===== src/rtl/instruction_fetch_unit.sv =====
// Instruction fetch unit: streams sequential words from a 1-cycle synchronous RAM
// into a small circular instruction buffer, with redirect (branch/PC write) flush.
module instruction_fetch_unit #(
    parameter logic [31:0] RESET_PC = 32'h0,
    parameter int          DEPTH    = 2
) (
    input  logic        clk,
    input  logic        rst,
    output logic [31:0] mem_a,
    output logic        mem_rw,
    input  logic [31:0] mem_dout,
    output logic [31:0] inst,
    output logic [31:0] inst_pc,
    output logic        inst_valid,
    input  logic        inst_ready,
    input  logic        redirect,
    input  logic [31:0] redirect_pc
);

    localparam int PW = $clog2(DEPTH);
    localparam int CW = $clog2(DEPTH + 1);

    logic [31:0]   fetch_pc;
    logic [31:0]   tag_pc;
    logic          inflight;
    logic [PW-1:0] rd_ptr;
    logic [PW-1:0] wr_ptr;
    logic [CW-1:0] count;
    logic [31:0]   buf_data [DEPTH];
    logic [31:0]   buf_pc   [DEPTH];

    logic          pop;
    logic          push;
    logic          issue;
    logic [CW:0]   committed;

    function automatic logic [PW-1:0] ptr_next(input logic [PW-1:0] p);
        return (p == PW'(DEPTH - 1)) ? '0 : p + 1'b1;
    endfunction

    // Handshake: the head entry transfers on any rising edge where inst_valid and
    // inst_ready are both high; inst/inst_pc/inst_valid only change after a transfer,
    // a redirect or a reset.
    assign pop  = inst_valid & inst_ready;
    assign push = inflight & ~redirect;

    // Slots already spoken for after this edge: buffered plus returning, minus the pop.
    always_comb begin
        committed = {1'b0, count} + (CW + 1)'(inflight) - (CW + 1)'(pop);
        issue     = ~redirect & (committed < (CW + 1)'(DEPTH));
    end

    always_ff @(posedge clk or posedge rst) begin
        if (rst) begin
            fetch_pc <= RESET_PC;
            tag_pc   <= '0;
            inflight <= 1'b0;
            rd_ptr   <= '0;
            wr_ptr   <= '0;
            count    <= '0;
        end else if (redirect) begin
            // Any pop this cycle is complete from the consumer's side; the rest is dropped.
            fetch_pc <= redirect_pc;
            inflight <= 1'b0;
            rd_ptr   <= '0;
            wr_ptr   <= '0;
            count    <= '0;
        end else begin
            inflight <= issue;
            if (issue) begin
                tag_pc   <= fetch_pc;
                fetch_pc <= fetch_pc + 32'd1;
            end
            if (push) wr_ptr <= ptr_next(wr_ptr);
            if (pop)  rd_ptr <= ptr_next(rd_ptr);
            case ({push, pop})
                2'b10:   count <= count + 1'b1;
                2'b01:   count <= count - 1'b1;
                default: count <= count;
            endcase
        end
    end

    // Storage needs no reset: entries are only visible while count covers them.
    always_ff @(posedge clk) begin
        if (push) begin
            buf_data[wr_ptr] <= mem_dout;
            buf_pc[wr_ptr]   <= tag_pc;
        end
    end

    assign mem_a      = fetch_pc;
    assign mem_rw     = 1'b0;
    assign inst_valid = (count != '0);
    assign inst       = inst_valid ? buf_data[rd_ptr] : 32'h0;
    assign inst_pc    = inst_valid ? buf_pc[rd_ptr]   : 32'h0;

endmodule


===== config.mk =====
export PLATFORM = asap7
export DESIGN_NAME = instruction_fetch_unit
export DESIGN_NICKNAME = d
export VERILOG_FILES = /design/src/rtl/instruction_fetch_unit.sv
export SDC_FILE = /design/constraint.sdc
export NUM_CORES = 1
export LEC_CHECK = 0
export ABC_AREA = 1
export BUFFER_PORTS_ARGS = -buffer_cell BUFx2_ASAP7_75t_R
export CELL_PAD_IN_SITES_DETAIL_PLACEMENT = 1
export CELL_PAD_IN_SITES_GLOBAL_PLACEMENT = 1
export CORE_ASPECT_RATIO = 0.8
export CORE_MARGIN = 2
export CORE_UTILIZATION = 49
export CORNER = WC
export CTS_BUF_LIST = BUFx16f_ASAP7_75t_R
export DETAILED_ROUTE_END_ITERATION = 8
export PLACE_DENSITY = 0.88
export SETUP_SLACK_MARGIN = 10.0
export SLEW_MARGIN = 15
export SYNTH_ARGS = -nofsm -noshare
export SYNTH_HDL_FRONTEND = slang
export SYNTH_SLANG_ARGS = --single-unit

===== constraint.sdc =====
# times in ps, capacitances in fF
create_clock -name clk -period 1045 [get_ports clk]
set_clock_uncertainty 20 [all_clocks]
set_input_delay 52.25 -clock clk [delete_from_list [all_inputs] [get_ports clk]]
set_output_delay 52.25 -clock clk [all_outputs]
set_load 2 [all_outputs]

===== asap7_excerpts/config.mk =====
# Excerpt of asap7/config.mk
# A value set with ?= is a default, which the design's own settings replace.
export DONT_USE_CELLS          = *x1p*_ASAP7* *xp*_ASAP7*
export DONT_USE_CELLS          += SDF* ICG*
export IO_PLACER_H             ?= M4
export IO_PLACER_V             ?= M5
export MIN_ROUTING_LAYER       ?= M2
export MIN_CLK_ROUTING_LAYER   ?= M4
export MAX_ROUTING_LAYER       ?= M7

===== asap7_excerpts/tech.lef =====
# Excerpt of asap7/lef/asap7_tech_1x_201209.lef
LAYER M2
  TYPE ROUTING ;
  DIRECTION HORIZONTAL ;
  WIDTH 0.018 ;
  PITCH 0.045 0.036 ;
END M2
LAYER M3
  TYPE ROUTING ;
  DIRECTION VERTICAL ;
  PITCH 0.036 ;
  WIDTH 0.018 ;
END M3
LAYER M4
  TYPE ROUTING ;
  DIRECTION HORIZONTAL ;
  PITCH 0.048 ;
  WIDTH 0.024 ;
END M4
LAYER M5
  TYPE ROUTING ;
  DIRECTION VERTICAL ;
  PITCH 0.048 ;
  WIDTH 0.024 ;
END M5
LAYER M6
  TYPE ROUTING ;
  DIRECTION HORIZONTAL ;
  PITCH 0.064 ;
  WIDTH 0.032 ;
END M6
LAYER M7
  TYPE ROUTING ;
  DIRECTION VERTICAL ;
  PITCH 0.064 ;
  WIDTH 0.032 ;
  TYPE ROUTING ;
  DIRECTION VERTICAL ;
END M7
# Excerpt of asap7/lef/asap7sc7p5t_28_R_1x_220121a.lef
SITE asap7sc7p5t
  CLASS CORE ;
  SIZE 0.054 BY 0.270 ;
END asap7sc7p5t

===== asap7_excerpts/setRC.tcl =====
# Excerpt of asap7/setRC.tcl
# kohm/um and fF/um, for estimates until the routed wires are extracted.
set_layer_rc -layer M2 -resistance 4.62311E-02 -capacitance 1.84542E-01
set_layer_rc -layer M3 -resistance 3.63251E-02 -capacitance 1.53955E-01
set_layer_rc -layer M4 -resistance 2.03083E-02 -capacitance 1.89434E-01
set_layer_rc -layer M5 -resistance 1.93005E-02 -capacitance 1.71593E-01
set_layer_rc -layer M6 -resistance 1.18619E-02 -capacitance 1.76146E-01
set_layer_rc -layer M7 -resistance 1.25311E-02 -capacitance 1.47030E-01
set_wire_rc -signal -resistance 3.23151E-02 -capacitance 1.73323E-01
set_wire_rc -clock -resistance 5.13971E-02 -capacitance 1.44549E-01

===== asap7_excerpts/cells.lib =====
/* Parts of the Liberty data used for synthesis and timing (excerpt, values as in the source). It
   holds, for a selection of cell families, the type with the most instances after synthesis. Some
   cells of the worst setup path after synthesis are included. Some of that path's arcs have their
   delay table, with only the index points near the path's slews and loads. Of an arc's conditions,
   only those that set its delay on the path are kept. All files have the units and conditions of
   the first. Everything else is left out. */
/* asap7/lib/NLDM/asap7sc7p5t_INVBUF_RVT_SS_nldm_220122.lib.gz */
library (asap7sc7p5t_INVBUF_RVT_SS_nldm_211120) {
  delay_model : table_lookup;
  capacitive_load_unit (1,ff);
  leakage_power_unit : "1pW";
  time_unit : "1ps";
  voltage_unit : "1V";
  input_threshold_pct_fall : 50;
  input_threshold_pct_rise : 50;
  nom_temperature : 100;
  nom_voltage : 0.63;
  output_threshold_pct_fall : 50;
  output_threshold_pct_rise : 50;
  slew_lower_threshold_pct_fall : 10;
  slew_lower_threshold_pct_rise : 10;
  slew_upper_threshold_pct_fall : 90;
  slew_upper_threshold_pct_rise : 90;
  operating_conditions (PVT_0P63V_100C) {
    process : 1;
    temperature : 100;
    voltage : 0.63;
  }
  lu_table_template (delay_template_7x7_x1) {
    variable_1 : input_net_transition;
    variable_2 : total_output_net_capacitance;
  }
  cell (BUFx2_ASAP7_75t_R) {
    area : 0.0729;
    pin (Y) {
      direction : output;
      function : "A";
      timing () {
        related_pin : "A";
        timing_sense : positive_unate;
        timing_type : combinational;
        cell_rise (delay_template_7x7_x1) {
          index_1 ("10, 20, 40, 80");
          index_2 ("1.44, 2.88, 5.76, 11.52");
          values ( \
            "26.3042, 31.6256, 41.1868, 59.9505", \
            "29.897, 35.1704, 44.8399, 63.53", \
            "36.702, 41.9959, 51.6744, 70.2806", \
            "46.8935, 52.3365, 62.1418, 80.8792" \
          );
        }
      }
    }
    pin (A) {
      direction : input;
      capacitance : 0.5065;
    }
  }
  cell (INVx1_ASAP7_75t_R) {
    area : 0.04374;
    leakage_power () {
      value : 707.158;
    }
    pin (Y) {
      direction : output;
      function : "!A";
    }
    pin (A) {
      direction : input;
      capacitance : 0.578766;
    }
  }
}
/* asap7/lib/NLDM/asap7sc7p5t_OA_RVT_SS_nldm_211120.lib.gz */
library (asap7sc7p5t_OA_RVT_SS_nldm_211120) {
  lu_table_template (delay_template_7x7_x1) {
    variable_1 : input_net_transition;
    variable_2 : total_output_net_capacitance;
  }
  cell (OA211x2_ASAP7_75t_R) {
    area : 0.11664;
    pin (Y) {
      direction : output;
      function : "(A1 * B * C) + (A2 * B * C)";
      timing () {
        related_pin : "B";
        timing_sense : positive_unate;
        timing_type : combinational;
        when : "(A1 * !A2 * C)";
        cell_rise (delay_template_7x7_x1) {
          index_1 ("40, 80, 160");
          index_2 ("1.44, 2.88");
          values ( \
            "48.0849, 54.5806", \
            "56.939, 63.5229", \
            "69.511, 76.3504" \
          );
        }
      }
    }
    pin (A1) {
      direction : input;
      capacitance : 0.452518;
    }
    pin (A2) {
      direction : input;
      capacitance : 0.481403;
    }
    pin (B) {
      direction : input;
      capacitance : 0.364942;
    }
    pin (C) {
      direction : input;
      capacitance : 0.375156;
    }
  }
}
/* asap7/lib/NLDM/asap7sc7p5t_SEQ_RVT_SS_nldm_220123.lib */
library (asap7sc7p5t_SEQ_RVT_SS_nldm_220123) {
  lu_table_template (delay_template_7x7) {
    variable_1 : input_net_transition;
    variable_2 : total_output_net_capacitance;
  }
  cell (DFFASRHQNx1_ASAP7_75t_R) {
    area : 0.37908;
    pin (QN) {
      direction : output;
      function : "IQN";
      timing () {
        related_pin : "CLK";
        timing_sense : non_unate;
        timing_type : rising_edge;
        cell_fall (delay_template_7x7) {
          index_1 ("5, 10");
          index_2 ("2.88, 5.76, 11.52");
          values ( \
            "103.894, 124.444, 157.11", \
            "105.75, 126.286, 158.988" \
          );
        }
      }
    }
    pin (CLK) {
      direction : input;
      capacitance : 0.433982;
    }
    pin (D) {
      direction : input;
      capacitance : 0.527811;
    }
    pin (RESETN) {
      direction : input;
      capacitance : 0.704025;
    }
    pin (SETN) {
      direction : input;
      capacitance : 1.02641;
    }
    ff (IQN,IQNN) {
      clear : "!SETN";
      clocked_on : "CLK";
      next_state : "!D";
      preset : "!RESETN";
    }
  }
}
/* asap7/lib/NLDM/asap7sc7p5t_SIMPLE_RVT_SS_nldm_211120.lib.gz */
library (asap7sc7p5t_SIMPLE_RVT_SS_nldm_211120) {
  lu_table_template (delay_template_7x7_x1) {
    variable_1 : input_net_transition;
    variable_2 : total_output_net_capacitance;
  }
  cell (NAND2x1_ASAP7_75t_R) {
    area : 0.08748;
    leakage_power () {
      value : 1019.9;
    }
    pin (Y) {
      direction : output;
      function : "(!A) + (!B)";
      timing () {
        related_pin : "B";
        timing_sense : negative_unate;
        timing_type : combinational;
        cell_rise (delay_template_7x7_x1) {
          index_1 ("40, 80, 160");
          index_2 ("1.44, 2.88");
          values ( \
            "29.3877, 39.2225", \
            "39.3122, 52.6255", \
            "53.0757, 71.5333" \
          );
        }
      }
    }
    pin (A) {
      direction : input;
      capacitance : 0.924899;
    }
    pin (B) {
      direction : input;
      capacitance : 0.924444;
    }
  }
  cell (NOR2x1_ASAP7_75t_R) {
    area : 0.08748;
    leakage_power () {
      value : 1352.53;
    }
    pin (Y) {
      direction : output;
      function : "(!A * !B)";
    }
    pin (A) {
      direction : input;
      capacitance : 0.940205;
    }
    pin (B) {
      direction : input;
      capacitance : 0.955654;
    }
  }
}

# Yosys cells after proc, flatten, opt, wreduce, memory -nomap -nowiden
# Memories as Yosys holds them, arrays and structs flattened.
# Cells that the tools add are included.
# W data, S select, Z words.
# totals
ram_bits,128
wordCells,43
input_bits,68
memories,2
ff_bits,69
# memory_table
name,depth,width,read_ports,rd_ports_with_merged_regs,wr,line_no,rtl
buf_data,2,32,1,0,1,29,logic [31:0] buf_data [DEPTH];
buf_pc,2,32,1,0,1,30,logic [31:0] buf_pc [DEPTH];
# classes
reduce_logical,6
add_sub_neg,7
n_bitwise,4
magnitude_cmp,1
muxes,15
eq_ne,2
# ops
operator,count
$mux W32,4
$add A32 B1 Y32 const B,1
$mux W1,9
$reduce_bool A2 Y1,4
$pmux W2 S2,1
$add A2 B1 Y3,1
$and A1 B1 Y1,3
$lt A3 B2 Y1 const B,1
$reduce_bool A3 Y1,1
$sub A3 B1 Y3,1
$add A1 B1 Y1 const B,2
$add A2 B1 Y2 const B,1
$eq A2 B1 Y1 const B,1
$eq A2 B2 Y1 const B,1
$mux W2,1
$reduce_and A2 Y1,1
$sub A2 B1 Y2 const B,1
$not A1 Y1,1

# Longest topological paths before layout
# depth
depth_word,7
ltp_mapped,8

# Worst setup path before layout
# Ideal clock, no wire load.
# synth_timing
path_kind,flip-flop to output port
startpoint,register count[1]
endpoint,output port inst_pc[23]
stages_incl_launch_ff,6
arrival_time_ps,338.3
n_path_buf,3
required_time_ps,972.8
path_slack_ps,634.5
path_cell_list,DFFASRHQNx1 -> NAND2x1 -> BUFx2 -> BUFx2 -> OA211x2 -> BUFx2
# synth_via
elab_chain_cells,2
# synth_lines
element,line_no,rtl
"start, declared",28,logic [CW-1:0] count;
"start signal, assigned",77,2'b10: count <= count + 1'b1;
"start signal, assigned",78,2'b01: count <= count - 1'b1;
"start signal, assigned",79,default: count <= count;
$reduce_bool A2 Y1,94,assign inst_valid = (count != '0);
net inst_valid,14,"output logic inst_valid,"
$mux W32,96,assign inst_pc = inst_valid ? buf_pc[rd_ptr] : 32'h0;
"end, declared",13,"output logic [31:0] inst_pc,"
# The timed path passes the listed nets, and every way through them passes these cells.

# Worst setup path after layout
# layout_timing
startpoint,register count[1]
endpoint,register tag_pc[0]
# layout_via
elab_chain_cells,6
word_cells_on_any_way,7
cone_classes,2 x add/sub; 1 x order compare; 2 x bitwise; 2 x reduce/logical
# layout_lines
element,line_no,rtl
branches (longest 2 deep; another with $add A2 B1 Y3),--,
$sub A3 B1 Y3 *,49,"committed = {1'b0, count} + (CW + 1)'(inflight) - (CW + 1)'(pop);"
$lt A3 B2 Y1 *,50,issue = ~redirect & (committed < (CW + 1)'(DEPTH));
$and A1 B1 Y1 *,50,
$reduce_and A2 Y1 (no source line) *,--,
"end signal, assigned",71,tag_pc <= fetch_pc;
"end, declared",24,logic [31:0] tag_pc;
# Every way passes the cells marked *.
# A chain may end at the register's enable or synchronous reset.

# Cells and area after synthesis, for the excerpt's cell types
# synth_cells_by_type
cell_type,count,total_area_um2
NOR2x1,201,17.583
NAND2x1,168,14.697
INVx1,141,6.167
BUFx2,114,8.311
DFFASRHQNx1,69,26.157
OA211x2,64,7.465
types not in the excerpt (24),438,71.223
total,1195,151.603

# Slew, load and delay along the worst setup path after synthesis
# Ideal clock, no wire load.
# synth_launch
path_kind,flip-flop to output port
launch_clk_at_ps,0.0
# synth_arcs
cell_type,arc,edge_in_out,input_slew_ps,load_fF,cell_delay_ps
DFFASRHQNx1,CLK to QN,rise to fall,0.0,4.50,113.6
NAND2x1,B to Y,fall to rise,75.2,2.44,47.1
BUFx2,A to Y,rise to rise,56.2,4.22,50.7
BUFx2,A to Y,rise to rise,36.6,5.84,50.8
OA211x2,B to Y,rise to rise,47.0,0.51,45.4
BUFx2,A to Y,rise to rise,16.4,2.00,30.7
# synth_capture
arrival_time_ps,338.3
required_time_ps,972.8
path_slack_ps,634.5

==> impl_metrics.py <==
metrics = {
    "yosys": {
        "yosys_warnings": 1,
        "synth_cell_types": 30,
        "synth_top_area_share_pct": 24.62,
        "syn_inst": 1195,
        "synth-compound-area-share_pct": 19.80,
        "synth_area_leaders": "DFFHQNx1 25%, DFFASRHQNx1 17%, NOR2x1 12%",
        "synth_top_area_cell": "DFFHQNx1",
        "synth_xor_area_share_pct": 1.596,
        "synthAdderAreaFrac_pct": 0,
        "syn_avg_cell_area_um2": 0.1269,
        "asyncSetResetFlopFracSynth_pct": 35.03,
        "ys_seq_elements": 197,
        "yosysMostFrequentCell": "NOR2x1",
        "seq_area_frac_synth_pct": 41.87,
        "synth_common_cells": "201 x NOR2x1, 168 x NAND2x1, 141 x INVx1",
        "synth-simple-area-share_pct": 25.50,
        "synth.cell_area_um2": 151.6,
        "synth_comb_area_leader": "simple AND/OR/NAND/NOR gates",
        "ys.flop_type": "DFFHQNx1",
    },
    "setup_path": {
        "crit_path_start_kind": "flip-flop",
        "path_cells": "OAI21x1 > OAI21x1 > NAND2x1 > BUFx3 > NOR2x1 > AOI21x1",
        "critPathKind": "reg2reg",
        "end_kind": "flip-flop",
        "r2r_cells": 6,
        "cp.arrival_ps": 637,
        "crit_top_cell": "OAI21x1",
        "slowest_stage": "BUFx3",
        "rrSetupSlack_ps": 433,
        "required_ps": 1070,
        "crit_fanout": 42,
        "max_stage_delay_ps": 149,
    },
    "clocking": {
        "clk_latency_ps": 88,
        "cts_tree": "built",
        "htreeDepth": 4,
        "clockBufferDepth": 2,
        "cts_root_buf": "BUFx16f",
        "post-cts-setup-buffers": 0,
        "clock-sinks": 197,
        "clkTransAtPathRegs_ps": 20,
        "cts_buffers": 17,
    },
    "pwr": {
        "cellPowerDensity_nw_per_um2": 5206,
        "total_power_mw": 0.9087,
        "worst_ir_drop_vdd_mv": 1.811,
        "p_leak_nw": 1803,
    },
    "global_routing": {
        "grt_max_degree": 69,
        "grt_pass1_wl_um": 5331,
        "grt_usage_pct": 8.823,
        "grt_pass1_vias": 9850,
        "gr-total-overflow": 0,
    },
    "die": {
        "die_h_um": 19.73,
        "core_um2": 301.7,
        "io-pin-count": 166,
        "die_area_um2": 467.0,
        "initial_core_util_pct": 50.25,
        "fp-row-count": 57,
        "fp.dieW_um": 23.67,
    },
    "detailed_routing": {
        "firstDrtPassIters": 4,
        "wire_per_inst_um": 2.226,
        "via_per_inst": 6.784,
        "num_vias": 10410,
        "drc_errors": 0,
        "drt_wl_total_um": 3414,
        "drt_iter0_markers": 250,
        "drtAntennaViolNets": 0,
    },
    "placed_design": {
        "dp_hpwl_um": 2383,
        "buffer_ports.inserted": 164,
        "placed_area_um2": 160.6,
        "place_congestion": 0.5403,
        "post-place-ws_ps": 437.8,
    },
    "outcome": {
        "status": "finished clean",
    },
    "worst_hold_path": {
        "hold-path-cell-count": 3,
        "worstHoldPathType": "in2reg",
    },
    "sta": {
        "slew_viol_final": 0,
        "hold_viol_final": 0,
        "setup_tns_ps": 0,
        "tightest_slew_ps": 257.8,
        "period_needed_ps": 611.9,
        "grt_setup_unrepaired": "false",
        "setup_slack_ps": 433.1,
        "maxSlewHeadroom_pct": 19.44,
        "fmax_ghz": 1.634,
        "finalCritPeriodShare_pct": 58.55,
        "setup_viol": 0,
    },
    "cells_and_area": {
        "final_nets": 1475,
        "final_area_um2": 174.6,
        "drive_gt1_share_pct": 29.79,
        "fin_util_pct": 57.86,
        "fillers": 2210,
        "areaGrowthSynthToFinish_pct": 15.14,
        "antenna_cells": 0,
    },
    "flow_run": {
        "maxCapViolations": 0,
    },
}
## per-layer routing
layer	GRT usage (%)	wire [um]	share of wire [%]	vias to the layer above
M1	-	-	-	4077
M2	19.97	1330	39	5682
M3	17.59	1626	48	545
M4	3.448	357	10	102
M5	2.001	100	2.9	0
M6	0	0	0	0
M7	0	0	0	-
## cell type report
cell class / instances / area (um^2) / area share, %
multi-input combinational: 718 / 71.09 / 40.73
sequential: 197 / 63.48 / 36.37
timing repair buffer: 258 / 19.11 / 10.95
inverter: 145 / 6.474 / 3.709
clock buffer: 18 / 5.774 / 3.308
tap: 114 / 3.324 / 1.904
tie: 70 / 3.062 / 1.754
clock inverter: 14 / 2.231 / 1.278
## timing repair
item	CTS	global route
hold buffers	78	0
gates resized for setup	0	0
hold endpoints to repair	129	0
## logic make-up (layout without fill, tap and decap cells)
| logic type | after synthesis | count (layout) |
|---|---|---|
| flops | 197 | 197 |
| other cells | 2 | 70 |
| buf+inv | 278 | 435 |
| simple gates | 416 | 416 |
| xor+xnor | 15 | 15 |
| compound gates | 287 | 287 |
## worst max-delay path, delay by kind of cell, from the launching register on
family	cells	cell delay [ps]
and+or+nand+nor	2	170
DFF	1	123
buffers and inverters	1	149
AOI/OAI and AO/OA	3	91
## registers in the layout, summed over array words and instances (netlist names)
signal and count:
buf_data 64, buf_pc 64, mem_a 32, rd_ptr 1, tag_pc 32, inflight 1
wr_ptr 1, count 2
## final timing paths
kind	start	to
min in group asynchronous	rst	mem_a[1]$_DFFE_PP0P_
max in group asynchronous	rst	tag_pc[22]$_DFFE_PP0P_
hold / removal	inst_ready	rd_ptr$_DFFE_PP0P_
hold reg to reg	buf_pc[0][0]$_DFFE_PP_	buf_pc[0][0]$_DFFE_PP_
setup reg to reg	count[1]$_DFFE_PP0P_	tag_pc[0]$_DFFE_PP0P_
setup / recovery	count[1]$_DFFE_PP0P_	tag_pc[0]$_DFFE_PP0P_
## report_power, final
part	total, mW	switching, mW	internal (mW)
clock	0.176	0.0769	0.0990
combinational	0.362	0.184	0.177
sequential	0.370	0.0624	0.307
## layout by cell type (no fill, tap or decap), drive strengths merged, types with 8 or more instances in the layout
cell type | Yosys | layout
NAND3 | 22 | 22
INV | 145 | 155
TIEHI | 1 | 69
DFFASRHQN | 69 | 69
NAND2 | 174 | 174
DFFHQN | 128 | 128
AOI22 | 29 | 29
AND2 | 8 | 8
XOR2 | 14 | 14
OA211 | 64 | 64
AO21 | 131 | 131
NOR2 | 205 | 205
BUF | 133 | 276
OAI21 | 28 | 28
OA21 | 33 | 33
## stage by stage
stage / hold slack (ps) / std cells
final: 5.020 / 1534
after global routing: 1.938 / 1534
after CTS: 0.05931 / 1532
after detailed placement: 58.77 / 1422
after global placement: 57.68 / 1422
after floorplan: 37.12 / 1263
No activity file was read; power rests on OpenSTA's default activity.
